==> src/rtl/cache_req_issuer_pkg.sv <==
`default_nettype none
// ============================================================================
// Module   : cache_req_issuer_pkg
// Brief    : Shared types and default widths for the cache request issuer.
// Revision : 1.0 - initial release
// ============================================================================
package cache_req_issuer_pkg;

    localparam int c_ADDR_WIDTH = 14;
    localparam int c_DATA_WIDTH = 10;

    typedef struct packed {
        logic                    write;
        logic [c_ADDR_WIDTH-1:0] addr;
        logic [c_DATA_WIDTH-1:0] wdata;
    } cache_req_t;

    typedef enum logic [1:0] {
        ISS_IDLE  = 2'd0,
        ISS_ISSUE = 2'd1,
        ISS_RESP  = 2'd2
    } issuer_state_e;

endpackage
`default_nettype wire

==> src/rtl/cache_req_issuer_req_fifo.sv <==
`default_nettype none
// ============================================================================
// Module   : req_fifo
// Brief    : Wrap-around pointer request FIFO with occupancy count.
// Revision : 1.0 - initial release
// ============================================================================
module req_fifo #(
    parameter int DEPTH = 4,
    parameter int WIDTH = 25
) (
    input  logic             clk,
    input  logic             rst,
    input  logic             push,
    input  logic [WIDTH-1:0] push_data,
    input  logic             pop,
    output logic [WIDTH-1:0] pop_data,
    output logic             full,
    output logic             empty
);
    localparam int                c_PTR_W = $clog2(DEPTH);
    localparam logic [c_PTR_W:0]  c_FULL  = (c_PTR_W + 1)'(DEPTH);

    logic [WIDTH-1:0]   r_mem [DEPTH];
    logic [c_PTR_W-1:0] r_rd_ptr;
    logic [c_PTR_W-1:0] r_wr_ptr;
    logic [c_PTR_W:0]   r_count;
    logic               w_push;
    logic               w_pop;

    assign full     = (r_count == c_FULL);
    assign empty    = (r_count == '0);
    assign w_push   = push & ~full;
    assign w_pop    = pop & ~empty;
    assign pop_data = r_mem[r_rd_ptr];

    // Depth is a power of two, so pointers wrap by natural overflow.
    always_ff @(posedge clk) begin
        if (!rst) begin
            r_rd_ptr <= '0;
            r_wr_ptr <= '0;
            r_count  <= '0;
        end else begin
            if (w_push) r_wr_ptr <= r_wr_ptr + 1'b1;
            if (w_pop)  r_rd_ptr <= r_rd_ptr + 1'b1;
            if (w_push && !w_pop)      r_count <= r_count + 1'b1;
            else if (w_pop && !w_push) r_count <= r_count - 1'b1;
        end
    end

    always_ff @(posedge clk) begin
        if (w_push) r_mem[r_wr_ptr] <= push_data;
    end

endmodule
`default_nettype wire

==> src/rtl/cache_req_issuer.sv <==
`default_nettype none
// ============================================================================
// Module   : cache_req_issuer
// Brief    : Queues host requests and issues them one at a time to the cache,
//            with held responses, hit/miss statistics and a timeout watchdog.
// Revision : 1.0 - initial release
// ============================================================================
module cache_req_issuer
    import cache_req_issuer_pkg::*;
#(
    parameter int ADDR_WIDTH = c_ADDR_WIDTH,
    parameter int DATA_WIDTH = c_DATA_WIDTH,
    parameter int FIFO_DEPTH = 4,
    parameter int CNT_WIDTH  = 16,
    parameter int TIMEOUT    = 256
) (
    input  logic                  clk,
    input  logic                  rst,
    input  logic                  req_valid,
    output logic                  req_ready,
    input  logic                  req_write,
    input  logic [ADDR_WIDTH-1:0] req_addr,
    input  logic [DATA_WIDTH-1:0] req_wdata,
    output logic                  rsp_valid,
    input  logic                  rsp_ready,
    output logic                  rsp_write,
    output logic [DATA_WIDTH-1:0] rsp_data,
    output logic                  rsp_hit,
    output logic                  rsp_err,
    output logic [ADDR_WIDTH-1:0] addr,
    output logic                  read,
    output logic                  write,
    output logic [DATA_WIDTH-1:0] write_data,
    input  logic                  hit,
    input  logic [DATA_WIDTH-1:0] data,
    input  logic                  data_strob,
    input  logic                  ready,
    output logic [CNT_WIDTH-1:0]  hit_cnt,
    output logic [CNT_WIDTH-1:0]  miss_cnt
);
    localparam int                 c_REQ_W    = 1 + ADDR_WIDTH + DATA_WIDTH;
    localparam int                 c_TMO_W    = $clog2(TIMEOUT);
    localparam logic [c_TMO_W-1:0] c_TMO_LAST = c_TMO_W'(TIMEOUT - 1);

    issuer_state_e          r_state,  w_state_nxt;
    logic [ADDR_WIDTH-1:0]  r_addr,   w_addr_nxt;
    logic                   r_read,   w_read_nxt;
    logic                   r_write,  w_write_nxt;
    logic [DATA_WIDTH-1:0]  r_wdata,  w_wdata_nxt;
    logic                   r_rsp_valid, w_rsp_valid_nxt;
    logic                   r_rsp_write, w_rsp_write_nxt;
    logic [DATA_WIDTH-1:0]  r_rsp_data,  w_rsp_data_nxt;
    logic                   r_rsp_hit,   w_rsp_hit_nxt;
    logic                   r_rsp_err,   w_rsp_err_nxt;
    logic [c_TMO_W-1:0]     r_tmo_cnt,   w_tmo_nxt;
    logic [CNT_WIDTH-1:0]   r_hit_cnt,   w_hit_cnt_nxt;
    logic [CNT_WIDTH-1:0]   r_miss_cnt,  w_miss_cnt_nxt;

    logic                   w_full;
    logic                   w_empty;
    logic                   w_fifo_pop;
    logic [c_REQ_W-1:0]     w_head;

    req_fifo #(
        .DEPTH (FIFO_DEPTH),
        .WIDTH (c_REQ_W)
    ) u_req_fifo (
        .clk       (clk),
        .rst       (rst),
        .push      (req_valid),
        .push_data ({req_write, req_addr, req_wdata}),
        .pop       (w_fifo_pop),
        .pop_data  (w_head),
        .full      (w_full),
        .empty     (w_empty)
    );

    assign req_ready  = ~w_full;
    assign addr       = r_addr;
    assign read       = r_read;
    assign write      = r_write;
    assign write_data = r_wdata;
    assign rsp_valid  = r_rsp_valid;
    assign rsp_write  = r_rsp_write;
    assign rsp_data   = r_rsp_data;
    assign rsp_hit    = r_rsp_hit;
    assign rsp_err    = r_rsp_err;
    assign hit_cnt    = r_hit_cnt;
    assign miss_cnt   = r_miss_cnt;

    always_comb begin
        w_state_nxt     = r_state;
        w_addr_nxt      = r_addr;
        w_read_nxt      = r_read;
        w_write_nxt     = r_write;
        w_wdata_nxt     = r_wdata;
        w_rsp_valid_nxt = r_rsp_valid;
        w_rsp_write_nxt = r_rsp_write;
        w_rsp_data_nxt  = r_rsp_data;
        w_rsp_hit_nxt   = r_rsp_hit;
        w_rsp_err_nxt   = r_rsp_err;
        w_tmo_nxt       = r_tmo_cnt;
        w_hit_cnt_nxt   = r_hit_cnt;
        w_miss_cnt_nxt  = r_miss_cnt;
        w_fifo_pop      = 1'b0;

        case (r_state)
            ISS_IDLE: begin
                w_read_nxt  = 1'b0;
                w_write_nxt = 1'b0;
                if (!w_empty) begin
                    w_fifo_pop  = 1'b1;
                    w_write_nxt = w_head[c_REQ_W-1];
                    w_read_nxt  = ~w_head[c_REQ_W-1];
                    w_addr_nxt  = w_head[DATA_WIDTH +: ADDR_WIDTH];
                    w_wdata_nxt = w_head[DATA_WIDTH-1:0];
                    w_tmo_nxt   = '0;
                    w_state_nxt = ISS_ISSUE;
                end
            end
            ISS_ISSUE: begin
                w_tmo_nxt = r_tmo_cnt + 1'b1;
                // A completion arriving on the final watchdog cycle still counts as success.
                if (ready) begin
                    w_read_nxt      = 1'b0;
                    w_write_nxt     = 1'b0;
                    w_rsp_valid_nxt = 1'b1;
                    w_rsp_write_nxt = r_write;
                    w_rsp_data_nxt  = data_strob ? data : '0;
                    w_rsp_hit_nxt   = hit;
                    w_rsp_err_nxt   = 1'b0;
                    if (hit) begin
                        if (r_hit_cnt != '1) w_hit_cnt_nxt = r_hit_cnt + 1'b1;
                    end else begin
                        if (r_miss_cnt != '1) w_miss_cnt_nxt = r_miss_cnt + 1'b1;
                    end
                    w_state_nxt = ISS_RESP;
                end else if (r_tmo_cnt == c_TMO_LAST) begin
                    w_read_nxt      = 1'b0;
                    w_write_nxt     = 1'b0;
                    w_rsp_valid_nxt = 1'b1;
                    w_rsp_write_nxt = r_write;
                    w_rsp_data_nxt  = '0;
                    w_rsp_hit_nxt   = 1'b0;
                    w_rsp_err_nxt   = 1'b1;
                    w_state_nxt     = ISS_RESP;
                end
            end
            ISS_RESP: begin
                if (rsp_ready) begin
                    w_rsp_valid_nxt = 1'b0;
                    w_state_nxt     = ISS_IDLE;
                end
            end
            default: begin
                w_read_nxt  = 1'b0;
                w_write_nxt = 1'b0;
                w_state_nxt = ISS_IDLE;
            end
        endcase
    end

    always_ff @(posedge clk) begin
        if (!rst) begin
            r_state     <= ISS_IDLE;
            r_addr      <= '0;
            r_read      <= 1'b0;
            r_write     <= 1'b0;
            r_wdata     <= '0;
            r_rsp_valid <= 1'b0;
            r_rsp_write <= 1'b0;
            r_rsp_data  <= '0;
            r_rsp_hit   <= 1'b0;
            r_rsp_err   <= 1'b0;
            r_tmo_cnt   <= '0;
            r_hit_cnt   <= '0;
            r_miss_cnt  <= '0;
        end else begin
            r_state     <= w_state_nxt;
            r_addr      <= w_addr_nxt;
            r_read      <= w_read_nxt;
            r_write     <= w_write_nxt;
            r_wdata     <= w_wdata_nxt;
            r_rsp_valid <= w_rsp_valid_nxt;
            r_rsp_write <= w_rsp_write_nxt;
            r_rsp_data  <= w_rsp_data_nxt;
            r_rsp_hit   <= w_rsp_hit_nxt;
            r_rsp_err   <= w_rsp_err_nxt;
            r_tmo_cnt   <= w_tmo_nxt;
            r_hit_cnt   <= w_hit_cnt_nxt;
            r_miss_cnt  <= w_miss_cnt_nxt;
        end
    end

endmodule
`default_nettype wire
==> config.mk <==
export PLATFORM = ihp-sg13g2
export DESIGN_NAME = cache_req_issuer
export DESIGN_NICKNAME = d
export VERILOG_FILES = /design/src/rtl/cache_req_issuer_pkg.sv /design/src/rtl/cache_req_issuer_req_fifo.sv /design/src/rtl/cache_req_issuer.sv
export SDC_FILE = /design/constraint.sdc
export NUM_CORES = 1
export LEC_CHECK = 0
export ABC_AREA = 1
export BUFFER_PORTS_ARGS = -buffer_cell sg13g2_buf_2
export CORE_ASPECT_RATIO = 0.8
export CORE_MARGIN = 18
export CORE_UTILIZATION = 53
export DETAILED_ROUTE_END_ITERATION = 6
export PLACE_DENSITY = 0.76
export SYNTH_ARGS = -nofsm -noshare
export SYNTH_HDL_FRONTEND = slang
export SYNTH_SLANG_ARGS = --single-unit
==> constraint.sdc <==
create_clock -name clk -period 2.03 [get_ports clk]
set_clock_uncertainty 0.15 [all_clocks]
set_input_delay 0.203 -clock clk [delete_from_list [all_inputs] [get_ports clk]]
set_output_delay 0.203 -clock clk [all_outputs]
set_load 0.02 [all_outputs]
==> results.json, run 1 <==
{
  "antenna_found_initial": 0,
  "required_ns": 2.13,
  "place_congestion": 0.5492,
  "period_needed_ns": 1.897,
  "crit_path_start_kind": "flip-flop",
  "postSynthCellCount": 986,
  "cts-root-buf": "buf_8",
  "worst-r2r-setup-slack_ns": 0.13,
  "clockBufferDepth": 3,
  "drc": 0,
  "synth_top_area_cell": "dfrbpq_1",
  "violations": "max-fanout violations",
  "maxCapViolCount": 0,
  "ir_drop_mv": 9.444,
  "most-common-layout-cells": "dfrbpq_1 (191), tiehi (191), nand2_1 (156)",
  "wl_per_cell_um": 21.28,
  "holdPathStages": 4,
  "insertedDiodeCount": 0,
  "slew_headroom_pct": 86.21,
  "layout-drive-gt1-share_pct": 14.67,
  "worst_slew_pin_slew_ns": 0.3458,
  "clk_pin_slew_ns": 0.03,
  "drtPass1Iterations": 4,
  "finalWirelength_mm": 30.32,
  "avgSynthCellArea_um2": 16.51,
  "dpl_worst_slack_ns": -0.02526,
  "htree_num_levels": 5,
  "ant_nets": 0,
  "grt_max_degree": 17,
  "num-fill-cells": 1445,
  "fmax_mhz": 527.2,
  "p_int_w": 0.009605,
  "drt_iter0_markers": 321,
  "cts_tree": "built",
  "clock_sink_count": 191,
  "status": "complete, but fails checks",
  "seqPwrFrac_pct": 53.0,
  "worstPathMaxFanout": 6,
  "slew_viol_final": 0,
  "drv_fanout": 1,
  "netlist_top_cells_area": "dfrbpq_1 (57%), o21ai_1 (7.5%), nand2_1 (7.0%), a21oi_1 (5.0%), inv_1 (3.2%)",
  "setup_slack_ns": 0.1333,
  "cts_buffers": 49,
  "power_frac_comb_pct": 19.0,
  "multi_input_area_um2": 5884,
  "leakage_nw": 699.7,
  "path_class": "reg2reg",
  "pin_count": 115,
  "endpoint": "hit_cnt[9]$_SDFFE_PN0P_",
  "ys_types": 30,
  "cp-end-kind": "flip-flop",
  "layout.nets": 1468,
  "synth_top_area_share_pct": 57.47,
  "grtUsagemetal4_pct": 0,
  "r2r_start": "hit_cnt[0]$_SDFFE_PN0P_",
  "num_vias": 7433,
  "setup_viol": 0,
  "crit_start": "hit_cnt[0]$_SDFFE_PN0P_",
  "die-area_um2": 44720,
  "synth_area_um2": 16280,
  "grt_pass1_vias": 7622,
  "ys_ff_latch": 191,
  "start_util_pct": 53.78,
  "die_y_um": 192.8,
  "core_area_um2": 30280,
  "n_tap_cell": 0,
  "postPlaceCellArea_um2": 18930,
  "p_switching_w": 0.002883,
  "grt_use_metal3_pct": 14.22,
  "grt_remaining_overflow": 0,
  "grt.total_usage_pct": 8.905,
  "period_share_pct": 93.44,
  "design_area_um2": 21170,
  "synth_warnings": 1,
  "ys_seq_area_share_pct": 57.47,
  "insertion_delay_ns": 0.38,
  "p_clk_share_pct": 28.0,
  "grt_pass1_wl_mm": 47.63,
  "die_w_um": 232.0,
  "swShare_pct": 23.08,
  "area_growth_pct": 30.01,
  "finalHoldViolations": 0,
  "hold_class": "in2reg",
  "seq_area_um2": 9357,
  "dp_hpwl_mm": 22.24,
  "reg2reg_to": "hit_cnt[9]$_SDFFE_PN0P_",
  "top_usage_layer": "Metal2",
  "grt_use_metal2_pct": 22.39,
  "num_rows": 41,
  "worstPathArrival_ns": 2.00,
  "io_buffers": 114,
  "vias_per_cell": 5.216,
  "p_per_area_nw_per_um2": 589.9,
  "ff2ff_path_depth": 12
}
[cells by family (layout without fill, tap and decap cells)]
kind of cell | count (synthesis) | after routing | synth area share [%]
DFF | 191 | 191 | 57.47
buffers and inverters | 161 | 410 | 6.486
AOI/OAI and AO/OA | 260 | 260 | 15.06
other | 1 | 191 | 0.04458
xor gates and xnor gates | 19 | 19 | 1.694
muxes | 24 | 24 | 2.675
and+or+nand+nor | 330 | 330 | 16.57
[per-layer routing]
metal   share of wire (%)  wire length, um
Metal3                 44            13190
Metal4                1.7              502
Metal5                  0                0
Metal2                 55            16630
[layout make-up]
class,count,area share (%)
clock buffer,49,7.106
clock inverter,1,0.02571
inverter,99,2.614
multi-input combinational,633,27.80
sequential,191,44.20
tie,191,6.548
timing repair buffer,261,11.71
[registers in the layout, indices dropped and copies added (netlist names), named ones only]
register and count:
rsp_err 1, u_req_fifo.r_count 3, hit_cnt 16, u_req_fifo.r_mem 100, r_tmo_cnt 8, write_data 10
rsp_write 1, u_req_fifo.r_wr_ptr 2, rsp_data 10, write 1, addr 14, u_req_fifo.r_rd_ptr 2
rsp_hit 1, r_state 2, read 1, rsp_valid 1, miss_cnt 16
[critical path, stage by stage (launching register included)]
cell and delay, ns:
dfrbpq_1 0.24, nand2_2 0.10, nor3_2 0.11, nand4_1 0.16, nor3_2 0.11, nand4_1 0.16
nor3_2 0.15, nand3_1 0.14, buf_1 0.15, buf_1 0.14, nand3_1 0.06, nand2_1 0.07
nor2_2 0.05
[how the worst min path moves through the flow]
stage                                             startpoint                            endpoint  slack [ns]
after floorplan           u_req_fifo.r_count[2]$_SDFFE_PN0P_  u_req_fifo.r_count[2]$_SDFFE_PN0P_        0.11
after global placement      u_req_fifo.r_mem[3][6]$_DFFE_PP_    u_req_fifo.r_mem[3][6]$_DFFE_PP_        0.12
after detailed placement           r_tmo_cnt[1]$_SDFFE_PN0P_           r_tmo_cnt[1]$_SDFFE_PN0P_        0.13
after CTS                                                hit            miss_cnt[5]$_SDFFE_PN0P_        0.02
after global routing                                     hit            miss_cnt[5]$_SDFFE_PN0P_        0.03
final                                                    hit            miss_cnt[5]$_SDFFE_PN0P_        0.03
[power by group through the flow]
stage	Sequential [W]	Clock (W)	Combinational (W)
final	0.00662	0.00349	0.00238
after global routing	0.00669	0.00368	0.00266
after CTS	0.00663	0.00352	0.00237
after detailed placement	0.00666	0	0.00231
after global placement	0.00665	0	0.00224
after floorplan	0.00672	0	0.00145
[synthesized netlist by cell type, drive strengths merged]
library cell	count
a22oi	26
nor2b	7
mux2	24
nand4	4
buf	62
nand2b	28
nor3	25
o21ai	135
nor4	1
nand3	31
nand2	163
a21o	1
inv	99
and3	2
dfrbpq	191
xnor2	17
a221oi	4
xor2	2
nor2	69
a21oi	94
tiehi	1
[stage by stage]
step	cells	utilization (%)	hold WS, ns	total power [W]	setup TNS (ns)
finish	1425	69.92	0.03208	0.01249	0
global placement	1327	62.51	0.1243	0.008881	0
CTS	1419	69.67	0.01907	0.01252	0
floorplan	1176	-	0.1107	0.008171	0
detailed placement	1327	62.51	0.1265	0.008973	-0.05960
global route	1425	69.92	0.03134	0.01303	-0.04943
[repair_timing]
item | 4_1_cts | 5_1_grt
pin swaps | 1 | 5
setup buffers | 3 | 6
resized for setup | 0 | 8
endpoints found under the setup margin | 7 | 26
hold buffers | 39 | 0
hold endpoints to repair | 117 | 0
No activity file was read; power rests on OpenSTA's default activity.
==> inputs of run 2 (changes only) <==
--- a/config.mk
+++ b/config.mk
@@ -14,4 +14,5 @@
 export PLACE_DENSITY = 0.76
 export SYNTH_ARGS = -nofsm -noshare
 export SYNTH_HDL_FRONTEND = slang
+export SYNTH_HIERARCHICAL = 1
 export SYNTH_SLANG_ARGS = --single-unit
==> constraint.sdc (replaced) <==
create_clock -name clk -period 2.34 [get_ports clk]
set_clock_uncertainty 0.15 [all_clocks]
set_input_delay 0.234 -clock clk [delete_from_list [all_inputs] [get_ports clk]]
set_output_delay 0.234 -clock clk [all_outputs]
set_load 0.02 [all_outputs]
==> results.json, run 2 <==
{
  "cpMostUsedCell": "nor2_1",
  "area_growth_pct": 26.01,
  "drt_iter0_markers": 480,
  "grt_remaining_overflow": 0,
  "setup_tns_ns": 0,
  "status": "complete, but fails checks",
  "synth_top_area_cell": "dfrbpq_1",
  "hold_class": "in2reg",
  "drtPass1Iterations": 7,
  "start_util_pct": 54.23,
  "synth-simple-area-share_pct": 16.57,
  "htree_num_levels": 5,
  "postSynthCellCount": 1015,
  "most-common-layout-cells": "nand2_1 (209), dfrbpq_1 (191), tiehi (191)",
  "largest_register": "u_req_fifo/r_mem",
  "die_w_um": 233.5,
  "slew_viol_final": 0,
  "worst_slew_pin_slew_ns": 0.4020,
  "io_buffers": 114,
  "slew_headroom_pct": 83.97,
  "worstPathArrival_ns": 2.21,
  "worst-r2r-setup-slack_ns": 0.23,
  "instances_no_fill": 1433,
  "num_vias": 7639,
  "min_from": "hit",
  "synth_mux_area_share_pct": 0,
  "ys.flop_type": "dfrbpq_1",
  "largest_reg_flops": 100,
  "antenna_found_initial": 0,
  "synth_warnings": 4,
  "dp_hpwl_mm": 23.46,
  "grt.total_usage_pct": 9.117,
  "grt_max_degree": 17,
  "ant_nets": 0,
  "avgSynthCellArea_um2": 16.30,
  "insertedDiodeCount": 0,
  "slowest_delay_ns": 0.38,
  "cp-end-kind": "flip-flop",
  "r2r_start": "r_tmo_cnt[0]$_SDFFE_PN0P_",
  "place_congestion": 0.4784,
  "crit_path_start_kind": "flip-flop",
  "clockBufferDepth": 3,
  "grt_pass1_vias": 7847,
  "ys_types": 29,
  "ff2ff_path_depth": 13,
  "cts_buffers": 49,
  "layout-drive-gt1-share_pct": 13.89,
  "cts_tree": "built",
  "n_tap_cell": 0,
  "synth_compound_area_share_pct": 16.82,
  "period_share_pct": 90.26,
  "worstPathMaxFanout": 7,
  "rsz0062_at_grt": "false",
  "final_common_cell": "nand2_1",
  "synth_comb_area_leader": "compound AO/OA/AOI/OAI gates",
  "placed_cells_incl_taps": 1343,
  "finalWirelength_mm": 30.85,
  "path_class": "reg2reg",
  "layout.nets": 1476,
  "vias_per_cell": 5.331,
  "pin_count": 115,
  "netlist_top_cells_area": "dfrbpq_1 (57%), nand2_1 (9.3%), o21ai_1 (7.8%), a21oi_1 (6.6%), buf_8 (3.6%)",
  "hold-path-endpoint": "miss_cnt[12]$_SDFFE_PN0P_",
  "whs_ns": 0.02979,
  "post-route-util_pct": 68.33,
  "violations": "max-fanout violations",
  "cts-root-buf": "buf_8",
  "cp_num_buf_inv": 4,
  "required_ns": 2.44,
  "die_y_um": 194.0,
  "synth_area_um2": 16540,
  "synth_xor_area_share_pct": 0.9654,
  "path_cells": "nand2_1 > nor2_1 > inv_1 > nor3_2 > nand2_2 > nor2_1 > nand3_1 > nand2_2 > inv_2 > buf_1 > a21oi_1 > nor2_1 > dlygate4sd3_1",
  "reg2reg_to": "rsp_data[3]$_SDFFE_PN0P_",
  "drv_fanout": 1,
  "drt-metal2-wl_mm": 16.89,
  "ir_drop_mv": 12.01,
  "core_area_um2": 30500,
  "synth_top_area_share_pct": 56.57,
  "p_per_area_nw_per_um2": 541.3,
  "synth_common_cells": "nand2_1 (211), dfrbpq_1 (191), o21ai_1 (143)",
  "ys_seq_area_share_pct": 56.57,
  "finalHoldViolations": 0,
  "finalPower_w": 0.01128,
  "fmax_mhz": 473.4,
  "grt_pass1_wl_mm": 49.14,
  "die-area_um2": 45300,
  "clock_sink_count": 191,
  "clk_pin_slew_ns": 0.03,
  "wl_per_cell_um": 21.53,
  "cp_top_family": "simple AND/OR/NAND/NOR gates",
  "setup_viol": 0,
  "period_needed_ns": 2.112,
  "synth_most_common_cell": "nand2_1",
  "ys_ff_latch": 191,
  "wl_metal4_um": 991,
  "holdPathStages": 4,
  "metal3_length_mm": 12.97,
  "cp_slowest_cell": "dlygate4sd3_1",
  "num_rows": 41,
  "insertion_delay_ns": 0.37,
  "maxCapViolCount": 0,
  "drc": 0,
  "leakage_nw": 738.8
}
## run 2: through the flow
step / instance area (um2) / setup slack, ns
4_1_cts: 20810 / 0.1071
5_1_grt: 20840 / 0.03811
3_3_place_gp: 18680 / 0.4503
3_5_place_dp: 18680 / 0.2968
6_report: 20840 / 0.2278
2_1_floorplan: 17910 / 0.6642
## run 2: where the power goes
part,total [W],switching [W],internal [W]
clock,0.00300,0.000975,0.00203
combinational,0.00215,0.00136,0.000780
sequential,0.00613,0.000347,0.00579
## run 2: worst max path at each step
stage               cells after the start                       from                        to
global route                           13  r_tmo_cnt[0]$_SDFFE_PN0P_  rsp_data[3]$_SDFFE_PN0P_
finish                                 13  r_tmo_cnt[0]$_SDFFE_PN0P_  rsp_data[3]$_SDFFE_PN0P_
global placement                       15   miss_cnt[1]$_SDFFE_PN0P_  miss_cnt[8]$_SDFFE_PN0P_
floorplan                              11    hit_cnt[0]$_SDFFE_PN0P_  hit_cnt[10]$_SDFFE_PN0P_
detailed placement                     15   miss_cnt[1]$_SDFFE_PN0P_  miss_cnt[8]$_SDFFE_PN0P_
CTS                                    13  r_tmo_cnt[0]$_SDFFE_PN0P_  rsp_data[3]$_SDFFE_PN0P_
## run 2: final cells by class
cell class | count | area [um2]
Inverter | 105 | 578.8
Timing Repair Buffer | 241 | 2313
Fill cell | 1447 | 9658
Clock buffer | 49 | 1504
Tie cell | 191 | 1386
Clock inverter | 1 | 5.443
Sequential cell | 191 | 9357
Multi-Input combinational cell | 655 | 5697
## run 2: kinds of logic (layout without fill, tap and decap cells)
logic type | after synthesis | in the layout
AO/OA/AOI/OAI | 297 | 297
flip-flops | 191 | 191
other | 2 | 191
buffers and inverters | 167 | 396
AND/OR/NAND/NOR | 347 | 347
XOR/XNOR | 11 | 11
## run 2: repair_timing
item,CTS,global route
hold endpoints to repair,113,0
resized for setup,0,3
setup endpoints to repair,0,1
setup buffers,0,2
hold buffers,38,0
## run 2: worst reg2reg max path, delay by kind of cell, from the launching register on
kind / cells / stage delay, ns
AND/OR/NAND/NOR: 8 / 0.91
buffers and inverters: 4 / 0.67
flip-flops: 1 / 0.19
AO/OA/AOI/OAI: 1 / 0.09
## run 2: routing by layer
metal / GRT usage (%) / vias up / share of wire [%]
Metal1: - / 4126 / -
Metal2: 23.57 / 3356 / 55
Metal3: 13.96 / 157 / 42
Metal4: 0.1388 / 0 / 3.2
Metal5: 0 / - / 0
